### src/rtl/pipe_hazard_tracker_pkg.sv
// Shared constants for the in-flight result tracker.
// Holds forward-select encoding and ready-stage codes.
package pipe_hazard_tracker_pkg;

    localparam int DEF_STAGES  = 3;
    localparam int DEF_DATA_W  = 32;
    localparam int DEF_ADDR_W  = 5;
    localparam int DEF_SRC_CNT = 2;

    localparam int FWD_RF      = 0;
    localparam int RDY_ALU     = 0;
    localparam int RDY_LOAD    = 1;

    function automatic int fwd_sel_of(input int stage);
        return stage + 1;
    endfunction

endpackage

### src/rtl/pipe_hazard_tracker_if.sv
// Decode-side and stage-side bundle of the hazard tracker.
// The controller is the master, the tracker the slave.
interface pipe_hazard_tracker_if #(
    parameter int STAGES  = 3,
    parameter int DATA_W  = 32,
    parameter int ADDR_W  = 5,
    parameter int SRC_CNT = 2
);
    localparam int SEL_W = $clog2(STAGES + 1);
    localparam int LAT_W = $clog2(STAGES);

    logic                      id_valid;
    logic                      id_flush;
    logic                      id_we;
    logic [ADDR_W-1:0]         id_dest;
    logic [LAT_W-1:0]          id_rdy_stage;
    logic [SRC_CNT-1:0]        id_src_used;
    logic [SRC_CNT*ADDR_W-1:0] id_src_addr;
    logic [SRC_CNT*DATA_W-1:0] id_rf_data;
    logic [STAGES-1:0]         stg_flush;
    logic [STAGES*DATA_W-1:0]  stg_data;
    logic                      stall;
    logic [SRC_CNT*SEL_W-1:0]  fwd_sel;
    logic [SRC_CNT*DATA_W-1:0] fwd_data;
    logic [STAGES-1:0]         stg_valid;

    modport master (
        output id_valid, id_flush, id_we, id_dest, id_rdy_stage,
        output id_src_used, id_src_addr, id_rf_data,
        output stg_flush, stg_data,
        input  stall, fwd_sel, fwd_data, stg_valid
    );

    modport slave (
        input  id_valid, id_flush, id_we, id_dest, id_rdy_stage,
        input  id_src_used, id_src_addr, id_rf_data,
        input  stg_flush, stg_data,
        output stall, fwd_sel, fwd_data, stg_valid
    );

endinterface

### src/rtl/pipe_hazard_tracker_src.sv
// Resolves one decode source against the in-flight entries.
// Youngest live match wins; a not-ready winner makes the source pending.
module pipe_hazard_tracker_src
    import pipe_hazard_tracker_pkg::*;
#(
    parameter int STAGES = 3,
    parameter int DATA_W = 32,
    parameter int ADDR_W = 5,
    parameter int SEL_W  = 2,
    parameter int LAT_W  = 2
) (
    input  logic                     consider,
    input  logic [ADDR_W-1:0]        addr,
    input  logic [DATA_W-1:0]        rf_data,
    input  logic [STAGES-1:0]        live,
    input  logic [STAGES*ADDR_W-1:0] dest,
    input  logic [STAGES*LAT_W-1:0]  rdy,
    input  logic [STAGES*DATA_W-1:0] stg_data,
    output logic                     pending,
    output logic [SEL_W-1:0]         sel,
    output logic [DATA_W-1:0]        data
);

    logic              hit;
    logic              hit_rdy;
    logic [SEL_W-1:0]  hit_sel;
    logic [DATA_W-1:0] hit_data;

    // Scan oldest to youngest so the lowest index overrides.
    always_comb begin
        hit      = 1'b0;
        hit_rdy  = 1'b0;
        hit_sel  = SEL_W'(FWD_RF);
        hit_data = rf_data;
        for (int i = STAGES - 1; i >= 0; i--) begin
            if (live[i] && dest[i*ADDR_W +: ADDR_W] == addr) begin
                hit      = 1'b1;
                hit_rdy  = i >= int'(rdy[i*LAT_W +: LAT_W]);
                hit_sel  = SEL_W'(fwd_sel_of(i));
                hit_data = stg_data[i*DATA_W +: DATA_W];
            end
        end
    end

    always_comb begin
        pending = 1'b0;
        sel     = SEL_W'(FWD_RF);
        data    = rf_data;
        if (consider && hit) begin
            if (hit_rdy) begin
                sel  = hit_sel;
                data = hit_data;
            end else begin
                pending = 1'b1;
            end
        end
    end

endmodule

### src/rtl/pipe_hazard_tracker.sv
// In-flight result tracker between ID and EX: entry shift chain,
// per-source forwarding and the decode stall.
module pipe_hazard_tracker
    import pipe_hazard_tracker_pkg::*;
#(
    parameter int STAGES  = DEF_STAGES,
    parameter int DATA_W  = DEF_DATA_W,
    parameter int ADDR_W  = DEF_ADDR_W,
    parameter int SRC_CNT = DEF_SRC_CNT
) (
    input  logic                   clk,
    input  logic                   rst,
    pipe_hazard_tracker_if.slave   bus
);

    localparam int SEL_W = $clog2(STAGES + 1);
    localparam int LAT_W = $clog2(STAGES);

    logic [STAGES-1:0]        valid_q, valid_d;
    logic [STAGES-1:0]        we_q, we_d;
    logic [STAGES*ADDR_W-1:0] dest_q, dest_d;
    logic [STAGES*LAT_W-1:0]  rdy_q, rdy_d;

    logic [STAGES-1:0]        live;
    logic [SRC_CNT-1:0]       consider;
    logic [SRC_CNT-1:0]       pending;
    logic                     issue;

    assign issue = bus.id_valid & ~bus.id_flush & ~bus.stall;

    always_comb begin
        for (int i = 0; i < STAGES; i++) begin
            live[i] = valid_q[i] & we_q[i]
                    & (dest_q[i*ADDR_W +: ADDR_W] != '0)
                    & ~bus.stg_flush[i];
        end
    end

    always_comb begin
        for (int s = 0; s < SRC_CNT; s++) begin
            consider[s] = bus.id_valid & ~bus.id_flush
                        & bus.id_src_used[s]
                        & (bus.id_src_addr[s*ADDR_W +: ADDR_W] != '0);
        end
    end

    for (genvar s = 0; s < SRC_CNT; s++) begin : g_src
        pipe_hazard_tracker_src #(
            .STAGES (STAGES),
            .DATA_W (DATA_W),
            .ADDR_W (ADDR_W),
            .SEL_W  (SEL_W),
            .LAT_W  (LAT_W)
        ) u_src (
            .consider (consider[s]),
            .addr     (bus.id_src_addr[s*ADDR_W +: ADDR_W]),
            .rf_data  (bus.id_rf_data[s*DATA_W +: DATA_W]),
            .live     (live),
            .dest     (dest_q),
            .rdy      (rdy_q),
            .stg_data (bus.stg_data),
            .pending  (pending[s]),
            .sel      (bus.fwd_sel[s*SEL_W +: SEL_W]),
            .data     (bus.fwd_data[s*DATA_W +: DATA_W])
        );
    end

    assign bus.stall     = |pending;
    assign bus.stg_valid = valid_q;

    // A stalled decode slot enters stage 0 as a bubble.
    always_comb begin
        valid_d = '0;
        we_d    = '0;
        dest_d  = '0;
        rdy_d   = '0;
        valid_d[0]          = issue;
        we_d[0]             = bus.id_we;
        dest_d[0 +: ADDR_W] = bus.id_dest;
        rdy_d[0 +: LAT_W]   = bus.id_rdy_stage;
        for (int i = 1; i < STAGES; i++) begin
            valid_d[i] = valid_q[i-1] & ~bus.stg_flush[i-1];
            we_d[i]    = we_q[i-1];
            dest_d[i*ADDR_W +: ADDR_W] = dest_q[(i-1)*ADDR_W +: ADDR_W];
            rdy_d[i*LAT_W +: LAT_W]    = rdy_q[(i-1)*LAT_W +: LAT_W];
        end
    end

    always_ff @(posedge clk or negedge rst) begin
        if (!rst) begin
            valid_q <= '0;
            we_q    <= '0;
            dest_q  <= '0;
            rdy_q   <= '0;
        end else begin
            valid_q <= valid_d;
            we_q    <= we_d;
            dest_q  <= dest_d;
            rdy_q   <= rdy_d;
        end
    end

endmodule
### src/flat_wrapper.sv
// flat-port wrapper written by rule: the top's interface ports become plain ports
module pipe_hazard_tracker_flat import pipe_hazard_tracker_pkg::*;
#(
    parameter int STAGES  = DEF_STAGES,
    parameter int DATA_W  = DEF_DATA_W,
    parameter int ADDR_W  = DEF_ADDR_W,
    parameter int SRC_CNT = DEF_SRC_CNT
)
  (clk, rst, bus_id_valid, bus_id_flush, bus_id_we, bus_id_dest, bus_id_rdy_stage, bus_id_src_used, bus_id_src_addr, bus_id_rf_data, bus_stg_flush, bus_stg_data, bus_stall, bus_fwd_sel, bus_fwd_data, bus_stg_valid);
  pipe_hazard_tracker_if #(.STAGES(STAGES), .DATA_W(DATA_W), .ADDR_W(ADDR_W), .SRC_CNT(SRC_CNT)) bus_i ();
  input  logic clk;
  input  logic rst;
  input wire logic [$bits(bus_i.id_valid)-1:0] bus_id_valid;
  input wire logic [$bits(bus_i.id_flush)-1:0] bus_id_flush;
  input wire logic [$bits(bus_i.id_we)-1:0] bus_id_we;
  input wire logic [$bits(bus_i.id_dest)-1:0] bus_id_dest;
  input wire logic [$bits(bus_i.id_rdy_stage)-1:0] bus_id_rdy_stage;
  input wire logic [$bits(bus_i.id_src_used)-1:0] bus_id_src_used;
  input wire logic [$bits(bus_i.id_src_addr)-1:0] bus_id_src_addr;
  input wire logic [$bits(bus_i.id_rf_data)-1:0] bus_id_rf_data;
  input wire logic [$bits(bus_i.stg_flush)-1:0] bus_stg_flush;
  input wire logic [$bits(bus_i.stg_data)-1:0] bus_stg_data;
  output wire logic [$bits(bus_i.stall)-1:0] bus_stall;
  output wire logic [$bits(bus_i.fwd_sel)-1:0] bus_fwd_sel;
  output wire logic [$bits(bus_i.fwd_data)-1:0] bus_fwd_data;
  output wire logic [$bits(bus_i.stg_valid)-1:0] bus_stg_valid;
  assign bus_i.id_valid = bus_id_valid;
  assign bus_i.id_flush = bus_id_flush;
  assign bus_i.id_we = bus_id_we;
  assign bus_i.id_dest = bus_id_dest;
  assign bus_i.id_rdy_stage = bus_id_rdy_stage;
  assign bus_i.id_src_used = bus_id_src_used;
  assign bus_i.id_src_addr = bus_id_src_addr;
  assign bus_i.id_rf_data = bus_id_rf_data;
  assign bus_i.stg_flush = bus_stg_flush;
  assign bus_i.stg_data = bus_stg_data;
  assign bus_stall = bus_i.stall;
  assign bus_fwd_sel = bus_i.fwd_sel;
  assign bus_fwd_data = bus_i.fwd_data;
  assign bus_stg_valid = bus_i.stg_valid;
  pipe_hazard_tracker #(.STAGES(STAGES), .DATA_W(DATA_W), .ADDR_W(ADDR_W), .SRC_CNT(SRC_CNT)) u_core (.clk(clk), .rst(rst), .bus(bus_i));
endmodule
### config.mk
export PLATFORM = ihp-sg13g2
export DESIGN_NAME = pipe_hazard_tracker_flat
export DESIGN_NICKNAME = d
export VERILOG_FILES = /design/src/rtl/pipe_hazard_tracker_pkg.sv /design/src/rtl/pipe_hazard_tracker_if.sv /design/src/rtl/pipe_hazard_tracker_src.sv /design/src/rtl/pipe_hazard_tracker.sv /design/src/flat_wrapper.sv
export SDC_FILE = /design/constraint.sdc
export NUM_CORES = 1
export LEC_CHECK = 0
export BUFFER_PORTS_ARGS = -buffer_cell sg13g2_buf_1
export CAP_MARGIN = 25
export CORE_MARGIN = 20
export CORE_UTILIZATION = 45
export CTS_CLUSTER_DIAMETER = 80
export DETAILED_ROUTE_END_ITERATION = 16
export PLACE_DENSITY = 0.77
export SLEW_MARGIN = 30
export SYNTH_ARGS = -nofsm -noshare
export SYNTH_HDL_FRONTEND = slang
export SYNTH_SLANG_ARGS = --single-unit
export TNS_END_PERCENT = 100
### constraint.sdc
create_clock -name clk -period 5.2 [get_ports clk]
set_clock_uncertainty 0.2 [all_clocks]
set_input_delay 0.52 -clock clk [delete_from_list [all_inputs] [get_ports clk]]
set_output_delay 0.52 -clock clk [all_outputs]
set_load 0.02 [all_outputs]
==> flow_summary_export.csv, run 1 <==
group,metric,value,unit
status,run_status,"completed",
route,drc,0,
sta,tns,0,ns
clock_network,cts_buffers,5,
sta,timing.final.crit_period,3.65,ns
route,drt_iter0_drc,245,
route,num_vias,4515,
clock_network,cts_sinks,27,
placed_design,globalplace.congestion,0.581,
die,std_cell_rows,33,
sta,period_share,70.2,%
clock_network,clk_path_buf_depth,2,
hold_path,hold_depth,0,
finish,syn2layout_area_growth,22.7,%
global_route,grt_pass1_wl,34.1,mm
yosys,yosysWarnings,1,
finish,nNetsFinal,908,
hold_path,min_delay_worst_endpoint,"u_core.rdy_q[2]$_DFF_PN0_",
clock_network,h-tree-depth,2,
sta,rsz0062_at_grt,"no",
setup_path,critical_path_class,"primary input to output pin",
hold_path,worstHoldPathType,"flip-flop to flip-flop",
route,wl_per_cell,32.6,um
sta,finalSetupViolCount,0,
yosys,synth.most_common_cell,"mux2_1",
placed_design,port_buffers,258,
die,tap_cells,0,
yosys,synthTopCellsByCount,"192 x mux2_1, 68 x and4_1, 30 x buf_1, 27 x dfrbpq_1, 21 x xor2_1",
pwr,leakage,472,nW
die,coreArea,16200,um^2
pwr,ir_drop,0.00154,V
die,dieHeight,171,um
die,die_area,29100,um^2
clock_network,cts-resized-gates,0,
setup_path,r2r-end,"u_core.bus.stg_valid[0]$_DFF_PN0_",
global_route,track_usage,10.3,%
yosys,syn_area,7680,um^2
sta,final_hold_viol_count,0,
pwr,powerDensity,53.0,nW/um^2
finish,seqCellArea,1320,um^2
sta,drv_slew,0,
placed_design,dp_cells,713,
hold_path,min-delay-start,"u_core.rdy_q[0]$_DFF_PN0_",
clock_network,cts_tree,"done",
yosys,yosysTopAreaCell,"mux2_1",
yosys,synth_nets,631,
setup_path,cp-end-kind,"output pin",
setup_path,arrival,2.93,ns
finish,stdcell_count,720,
sta,tightest_slew,0.577,ns
setup_path,crit_fanout,8,
setup_path,critPathRequiredTime,4.48,ns
setup_path,reg2reg_from,"u_core.dest_q[13]$_DFF_PN0_",
setup_path,r2r_slack,3.31,ns
finish,fillCellCount,902,
finish,multi_input_area,5700,um^2
sta,maxSlewHeadroom,77.0,%
route,wl,23.5,mm
route,drt_pass1_iterations,6,
global_route,grt_overflow,0,
global_route,grt_pass1_vias,4714,
die,die_x,171,um
clock_network,root_buffer,"buf_4",
yosys,yosysUniqueCellTypes,31,
setup_path,start_kind,"primary input",
sta,drv_fanout,0,
yosys,ys_ff_latch,27,
finish,n_antenna_cell,0,
yosys,syn_inst,444,
placed_design,place_hpwl,20.7,mm
route,viasPerCell,6.27,
setup_path,r2r_cells,6,
route,ant_nets,0,
yosys,syn_area_per_cell,17.3,um^2
die,start_util,47.3,%
yosys,synthTopCellsByArea,"mux2_1 45%, dfrbpq_1 17%, and4_1 13%, xor2_1 4.0%, buf_16 3.5%",
global_route,grt_max_degree,9,
yosys,ys.flop_type,"dfrbpq_1",
finish,drive_above_1_share,1.39,%
yosys,yosysTopAreaCellShare,45.4,%
flow_run,cap_viol_max_count,0,
yosys,seq_area_frac_synth,17.2,%
die,io_pins,259,
sta,clock.fmax,274,MHz
clock_network,path_clk_slew,0.05,ns
global_route,antenna_found_initial,0,
clock_network,clock_latency,0.20,ns
-- flip-flops by register name, indices dropped and copies added, names as in the netlist --
signal	flops
u_core.dest_q	15
u_core.bus.stg_valid	3
u_core.we_q	3
u_core.rdy_q	6
-- layout make-up --
cell class,count,area share (%)
Clock inverter,1,0.0578
Clock buffer,5,0.770
Multi-Input combinational cell,367,60.5
Sequential cell,27,14.0
Timing Repair Buffer,317,24.5
Inverter,3,0.173
-- worst max-delay path, stage by stage --
cell and delay, ns:
buf_1 0.11, xor2_1 0.12, nor3_1 0.48, and4_1 0.29, a221oi_1 0.14, nor4_2 0.47
buf_1 0.24, buf_1 0.23, mux2_1 0.21, buf_1 0.12
-- metal layers --
metal | routed length (um) | GRT usage [%] | up-vias | part of all wire [%]
Metal5 | 0 | 0 | - | 0
Metal4 | 546 | 0 | 0 | 2.3
Metal3 | 10800 | 16.3 | 104 | 46
Metal2 | 12100 | 26.1 | 2141 | 52
Metal1 | - | - | 2270 | -
-- through the flow --
stage | hold slack [ns] | utilization [%] | power, mW | worst slack (ns) | cell area (um^2)
5_1_grt | 0.0174 | 58.1 | 0.521 | 1.35 | 9420
2_1_floorplan | -0.0164 | - | 0.354 | 2.72 | 7680
3_5_place_dp | -0.0158 | 57.5 | 0.423 | 1.55 | 9330
6_report | 0.00973 | 58.1 | 0.499 | 1.55 | 9420
3_3_place_gp | -0.0156 | 57.5 | 0.417 | 1.75 | 9330
4_1_cts | 0.0108 | 58.1 | 0.500 | 1.54 | 9420
-- where the power goes --
part	internal [mW]	total [mW]	switching, mW
registers	0.284	0.290	0.00617
logic	0.0559	0.132	0.0756
clock network	0.0361	0.0779	0.0415
total	0.376	0.499	0.123
-- worst max-delay path by stage --
stage                                   from                to  slack, ns  depth (start not counted)
after detailed placement  bus_id_src_addr[6]  bus_fwd_data[41]       1.55                         10
final                     bus_id_src_addr[6]  bus_fwd_data[39]       1.55                         10
after floorplan             bus_stg_flush[1]  bus_fwd_data[34]       2.72                          9
after global placement    bus_id_src_addr[6]  bus_fwd_data[41]       1.75                         10
after CTS                 bus_id_src_addr[6]  bus_fwd_data[41]       1.54                         10
after global routing      bus_id_src_addr[6]  bus_fwd_data[41]       1.35                         10
-- what timing repair did --
action	4_1_cts	5_1_grt
setup buffers	0	0
hold endpoints to repair	1	0
hold buffers	1	0
-- kinds of logic after synthesis --
| group | Yosys count | share of synthesized area (%) |
|---|---|---|
| AOI/OAI and AO/OA | 14 | 2.08 |
| xor gates and xnor gates | 29 | 5.48 |
| muxes | 192 | 45.4 |
| DFF | 27 | 17.2 |
| and+or+nand+nor | 132 | 21.3 |
| buffers and inverters | 50 | 8.60 |
-- placed cells by master, fill, tap and decap left out, types with 3 or more instances in the layout --
cell type	count
buf_4	5
a221oi_1	5
nand3_1	3
buf_1	316
xnor2_1	8
nor4_1	5
mux2_1	192
and4_1	68
nand3b_1	3
and3_1	3
dfrbpq_1	27
nor2_1	8
a21oi_1	4
and2_1	4
o21ai_1	3
nor4_2	4
or2_1	5
nor2b_1	4
nor3_1	5
inv_1	4
nand2b_1	4
nand4_1	3
xor2_1	21
nand2_1	11
No activity file was read; power rests on OpenSTA's default activity.
==> inputs of run 2 (changes only) <==
--- a/config.mk
+++ b/config.mk
@@ -11,7 +11,7 @@
 export CORE_UTILIZATION = 45
 export CTS_CLUSTER_DIAMETER = 80
 export DETAILED_ROUTE_END_ITERATION = 16
-export PLACE_DENSITY = 0.77
+export PLACE_DENSITY = 0.8
 export SLEW_MARGIN = 30
 export SYNTH_ARGS = -nofsm -noshare
 export SYNTH_HDL_FRONTEND = slang
==> constraint.sdc (replaced) <==
create_clock -name clk -period 2.9 [get_ports clk]
set_clock_uncertainty 0.2 [all_clocks]
set_input_delay 0.29 -clock clk [delete_from_list [all_inputs] [get_ports clk]]
set_output_delay 0.29 -clock clk [all_outputs]
set_load 0.02 [all_outputs]
==> run 2 against run 1 <==
Sequential share of layout area down 0.28 points. Highest routed layer unchanged. Via count grew 3.5%. Combinational power grew 87%. Sequential power up 79%. Cell count is 1.9% higher. Non-clock buffer count increased by 14. Utilization up 1.2 points. Wire length up 3.5%. First-iteration DRC count up 58%.
==> flow_summary_export.csv, run 2 (synthesis gave the netlist of run 1 again) <==
group,metric,value,unit
status,run_status,"completed",
setup_path,critical_path_class,"flip-flop to output pin",
setup_path,r2r-end,"u_core.bus.stg_valid[0]$_DFF_PN0_",
clock_network,cts_buffers,5,
placed_design,globalplace.congestion,0.585,
setup_path,r2r_slack,1.20,ns
flow_run,cap_viol_max_count,0,
clock_network,root_buffer,"buf_4",
finish,stdcell_count,734,
die,std_cell_rows,33,
global_route,grt_pass1_vias,4741,
sta,rsz0062_at_grt,"no",
route,viasPerCell,6.37,
die,start_util,47.3,%
global_route,track_usage,10.6,%
setup_path,arrival,2.14,ns
sta,drv_slew,0,
sta,period_share,90.6,%
global_route,antenna_found_initial,0,
route,drt_iter0_drc,388,
finish,final_common_cell,"buf_1",
pwr,ir_drop,0.00205,V
sta,final_hold_viol_count,0,
die,coreArea,16200,um^2
setup_path,crit_slowest_cell,"nor4_1",
clock_network,cts-resized-gates,0,
setup_path,reg2reg_from,"u_core.dest_q[8]$_DFF_PN0_",
clock_network,cts_sinks,27,
route,wl,24.3,mm
sta,drv_fanout,0,
sta,clock.fmax,381,MHz
route,ant_nets,0,
sta,finalSetupViolCount,0,
sta,tns,0,ns
sta,timing.final.crit_period,2.63,ns
clock_network,cts_hold_buf,8,
route,drt_pass1_iterations,4,
setup_path,start_kind,"flip-flop",
route,wl_metal4,993,um
finish,n_antenna_cell,0,
setup_path,critPathRequiredTime,2.41,ns
route,drc,0,
setup_path,critical_path.cell_chain,"nor4_1 > a21o_1 > or4_1 > buf_1 > buf_1 > mux2_1 > mux2_1 > mux2_1 > buf_1",
route,dr_wl_metal3,10.9,mm
setup_path,r2r_cells,6,
sta,timing.hold.ws,0.00141,ns
setup_path,slowest_delay,0.26,ns
placed_design,dp_cells,719,
finish,top_regs,"u_core.dest_q (15), u_core.rdy_q (6)",
die,tap_cells,0,
clock_network,clk_path_buf_depth,2,
finish,drive_above_1_share,2.04,%
pwr,powerDensity,94.0,nW/um^2
hold_path,worstHoldPathType,"flip-flop to flip-flop",
finish,top_register,"u_core.dest_q",
placed_design,place_hpwl,21.4,mm
finish,syn2layout_area_growth,25.2,%
global_route,grt_max_degree,9,
clock_network,h-tree-depth,2,
finish,largest_reg_flops,15,
setup_path,cp-end-kind,"output pin",
route,drt-metal2-wl,12.4,mm
clock_network,path_clk_slew,0.04,ns
die,dieHeight,171,um
sta,maxSlewHeadroom,86.5,%
die,io_pins,259,
clock_network,cts_setup_buffers,0,
finish,nNetsFinal,922,
hold_path,min-delay-start,"u_core.rdy_q[2]$_DFF_PN0_",
global_route,grt_pass1_wl,35.2,mm
die,die_area,29100,um^2
finish,final_cell_mix,"317 x buf_1, 192 x mux2_1, 68 x and4_1",
route,num_vias,4673,
clock_network,clock_latency,0.20,ns
finish,final_core_utilization,59.2,%
sta,tightest_slew,0.338,ns
clock_network,cts_tree,"done",
placed_design,port_buffers,258,
route,wl_per_cell,33.1,um
hold_path,min_delay_worst_endpoint,"u_core.rdy_q[4]$_DFF_PN0_",
die,die_x,171,um
pwr,leakage,462,nW
global_route,grt_overflow,0,
hold_path,hold_depth,0,
setup_path,crit_fanout,8,
[run 2: cell types whose count changed in the layout (fill, tap and decap cells not counted), sizes merged]
| cell | change |
|---|---|
| buf | +6 |
| dlygate4sd3 | +8 |
[run 2: cell type report]
| class | instances | area, um^2 |
|---|---|---|
| inverter | 3 | 16.3 |
| timing repair buffer | 331 | 2500 |
| sequential | 27 | 1320 |
| fill | 897 | 6610 |
| clock inverter | 1 | 5.44 |
| clock buffer | 5 | 72.6 |
| multi-input combinational | 367 | 5700 |
[run 2: where the power goes]
| part | total [mW] | internal, mW | switching [mW] |
|---|---|---|---|
| Sequential | 0.519 | 0.509 | 0.0101 |
| Clock | 0.137 | 0.0647 | 0.0723 |
| Combinational | 0.247 | 0.107 | 0.140 |
| Total | 0.904 | 0.680 | 0.223 |
[run 2: critical path, delay by kind of cell, from the launching register on]
kind,cells,cell delay (ns)
buffers and inverters,3,0.60
AND/OR/NAND/NOR,2,0.48
multiplexers,3,0.46
flip-flops,1,0.22
AO/OA/AOI/OAI,1,0.18
[run 2: worst max path at each step]
| stage | start | to | cells past startpoint |
|---|---|---|---|
| floorplan | bus_stg_flush[1] | bus_fwd_data[34] | 9 |
| detailed placement | bus_id_src_addr[1] | bus_fwd_data[16] | 10 |
| global route | u_core.dest_q[5]$_DFF_PN0_ | bus_fwd_data[53] | 9 |
| CTS | u_core.dest_q[8]$_DFF_PN0_ | bus_fwd_data[53] | 9 |
| global placement | bus_id_src_addr[1] | bus_fwd_data[16] | 10 |
| finish | u_core.dest_q[8]$_DFF_PN0_ | bus_fwd_data[53] | 9 |
[run 2: through the flow]
stage	setup WS, ns	total power, mW	cell area [um^2]
2_1_floorplan	0.876	0.634	7680
5_1_grt	0.122	0.939	9610
4_1_cts	0.276	0.902	9600
3_3_place_gp	0.389	0.750	9390
3_5_place_dp	0.353	0.760	9390
6_report	0.274	0.904	9610
[run 2: metal layers]
metal   track usage (%)  vias up  part of all wire [%]
Metal5                0        -                     0
Metal4            0.537        0                   4.1
Metal3             16.3      155                    45
Metal2             27.0     2221                    51
Metal1                -     2297                     -
==> inputs of run 3 (changes only) <==
--- a/config.mk
+++ b/config.mk
@@ -8,10 +8,10 @@
 export BUFFER_PORTS_ARGS = -buffer_cell sg13g2_buf_1
 export CAP_MARGIN = 25
 export CORE_MARGIN = 20
-export CORE_UTILIZATION = 45
+export CORE_UTILIZATION = 40
 export CTS_CLUSTER_DIAMETER = 80
 export DETAILED_ROUTE_END_ITERATION = 16
-export PLACE_DENSITY = 0.8
+export PLACE_DENSITY = 0.7
 export SLEW_MARGIN = 30
 export SYNTH_ARGS = -nofsm -noshare
 export SYNTH_HDL_FRONTEND = slang
==> constraint.sdc (replaced) <==
create_clock -name clk -period 2.6 [get_ports clk]
set_clock_uncertainty 0.2 [all_clocks]
set_input_delay 0.26 -clock clk [delete_from_list [all_inputs] [get_ports clk]]
set_output_delay 0.26 -clock clk [all_outputs]
set_load 0.02 [all_outputs]
==> run 3 against run 2 <==
The flow now finishes with violations (negative hold slack). First-iteration DRC count down 38%. Die area increased by 9.5%. Clock-buffer cell count unchanged. Flip-flop and latch count unchanged. Combinational power rose by 12%. Non-clock buffer count increased by 12. Highest routed layer unchanged.
==> flow_summary_export.csv, run 3 (synthesis gave the netlist of run 1 again) <==
group,metric,value,unit
clock_network,cts_tree,"done",
placed_design,globalplace.congestion,0.576,
finish,final_core_utilization,53.4,%
route,num_vias,4620,
pwr,p_sw_share,24.9,%
finish,syn2layout_area_growth,27.1,%
clock_network,cts_buffers,5,
setup_path,crit_fanout,8,
sta,drv_fanout,0,
sta,tns,0,ns
die,tap_cells,0,
setup_path,cp-end-kind,"output pin",
pwr,clkPwrFrac,15.6,%
pwr,leakage,585,nW
die,die_area,31900,um^2
pwr,p_int,0.761,mW
route,drt_pass1_iterations,4,
hold_path,worstHoldPathType,"flip-flop to flip-flop",
die,std_cell_rows,35,
route,wl_per_cell,32.4,um
setup_path,arrival,1.99,ns
finish,final_common_cell,"buf_1",
finish,final_cell_mix,"320 x buf_1, 192 x mux2_1, 68 x and4_1",
finish,top_register,"u_core.dest_q",
global_route,grt_pass1_vias,4796,
sta,maxSlewHeadroom,88.3,%
placed_design,port_buffers,258,
flow_run,cap_viol_max_count,0,
die,start_util,42.0,%
route,ant_nets,0,
pwr,ir_drop,0.00218,V
die,coreArea,18300,um^2
pwr,power_frac_comb,27.3,%
clock_network,clk_path_buf_depth,2,
route,wl_metal4,723,um
sta,final_hold_viol_count,1,
clock_network,h-tree-depth,2,
finish,n_antenna_cell,0,
route,drt_iter0_drc,239,
route,drc,0,
clock_network,path_clk_slew,0.05,ns
clock_network,root_buffer,"buf_4",
sta,timing.final.crit_period,2.45,ns
pwr,powerDensity,104,nW/um^2
sta,timing.hold.ws,-0.000625,ns
sta,clock.fmax,408,MHz
sta,period_share,94.2,%
global_route,antenna_found_initial,0,
die,die_x,179,um
sta,rsz0062_at_grt,"no",
pwr,power_frac_seq,57.1,%
die,io_pins,259,
finish,nNetsFinal,934,
pwr,netSwitchingPower,0.252,mW
finish,stdcell_count,746,
global_route,grt_max_degree,9,
sta,finalSetupViolCount,0,
status,violations,"negative hold slack",
placed_design,place_hpwl,21.2,mm
placed_design,dp_cells,730,
finish,largest_reg_flops,15,
finish,drive_above_1_share,3.49,%
route,dr_wl_metal3,10.8,mm
global_route,grt_pass1_wl,35.1,mm
route,viasPerCell,6.19,
global_route,track_usage,9.69,%
route,wl,24.2,mm
status,run_status,"complete, but fails checks",
sta,drv_slew,0,
setup_path,critical_path_class,"flip-flop to output pin",
sta,tightest_slew,0.294,ns
setup_path,critPathRequiredTime,2.14,ns
clock_network,clock_latency,0.20,ns
global_route,grt_overflow,0,
die,dieHeight,179,um
route,drt-metal2-wl,12.7,mm
finish,top_regs,"u_core.dest_q (15), u_core.rdy_q (6)",
clock_network,cts_sinks,27,
setup_path,start_kind,"flip-flop",
run 3: changes by cell type in the layout (fill, tap and decap cells not counted), sizes merged:
cell and change:
buf +11, dlygate4sd3 +1
run 3: path summary, 6_finish.rpt:
| check | startpoint | endpoint | slack [ns] | depth (start not counted) |
|---|---|---|---|---|
| setup / recovery | u_core.dest_q[8]$_DFF_PN0_ | bus_fwd_data[57] | 0.15 | 9 |
| hold / removal | u_core.rdy_q[2]$_DFF_PN0_ | u_core.rdy_q[4]$_DFF_PN0_ | -0.0006 | 0 |
| setup reg to reg | u_core.dest_q[1]$_DFF_PN0_ | u_core.bus.stg_valid[0]$_DFF_PN0_ | 0.93 | 6 |
| hold reg to reg | u_core.rdy_q[2]$_DFF_PN0_ | u_core.rdy_q[4]$_DFF_PN0_ | -0.0006 | 0 |
| max in group asynchronous | rst | u_core.rdy_q[0]$_DFF_PN0_ | 1.55 | 3 |
| min in group asynchronous | rst | u_core.dest_q[5]$_DFF_PN0_ | 0.15 | 1 |
run 3: repair_timing:
action / CTS / global route
hold endpoints to repair: 10 / 0
setup buffers: 0 / 0
setup endpoints to repair: 0 / 17
gates resized for setup: 0 / 7
hold buffers: 10 / 0
run 3: metal layers:
layer,track usage (%),up-vias,share of wire [%]
Metal4,0.387,0,3.0
Metal3,14.8,115,45
Metal1,-,2322,-
Metal2,24.8,2183,52
Metal5,0,-,0
run 3: worst max-delay path: stages, from the launching register on:
cell and delay, ns:
dfrbpq_1 0.22, nor4_1 0.25, a21o_1 0.18, or4_1 0.14
buf_1 0.23, buf_1 0.20, mux2_1 0.20, mux2_1 0.12
mux2_1 0.12, buf_1 0.12
run 3: final cells by class:
type                            instances  area (um^2)
Fill cell                            1059         8530
Multi-Input combinational cell        367         5710
Clock buffer                            5         72.6
Inverter                                3         16.3
Sequential cell                        27         1320
Timing Repair Buffer                  343         2630
Clock inverter                          1         5.44
run 3: power by group through the flow:
stage	Sequential [mW]	Clock [mW]	Combinational [mW]
after floorplan	0.583	0	0.124
after global placement	0.585	0	0.252
after detailed placement	0.586	0	0.263
after CTS	0.579	0.161	0.273
after global routing	0.580	0.177	0.300
final	0.580	0.158	0.277
run 3: per-stage QoR:
stage	hold slack (ns)	setup slack (ns)	total power, mW	cell area, um^2
after floorplan	-0.0164	0.636	0.708	7680
after global placement	-0.0140	0.227	0.837	9500
after detailed placement	-0.0123	0.117	0.849	9500
after CTS	0.00115	0.0517	1.01	9740
after global routing	0.00642	0.0227	1.06	9760
final	-0.000625	0.150	1.01	9760
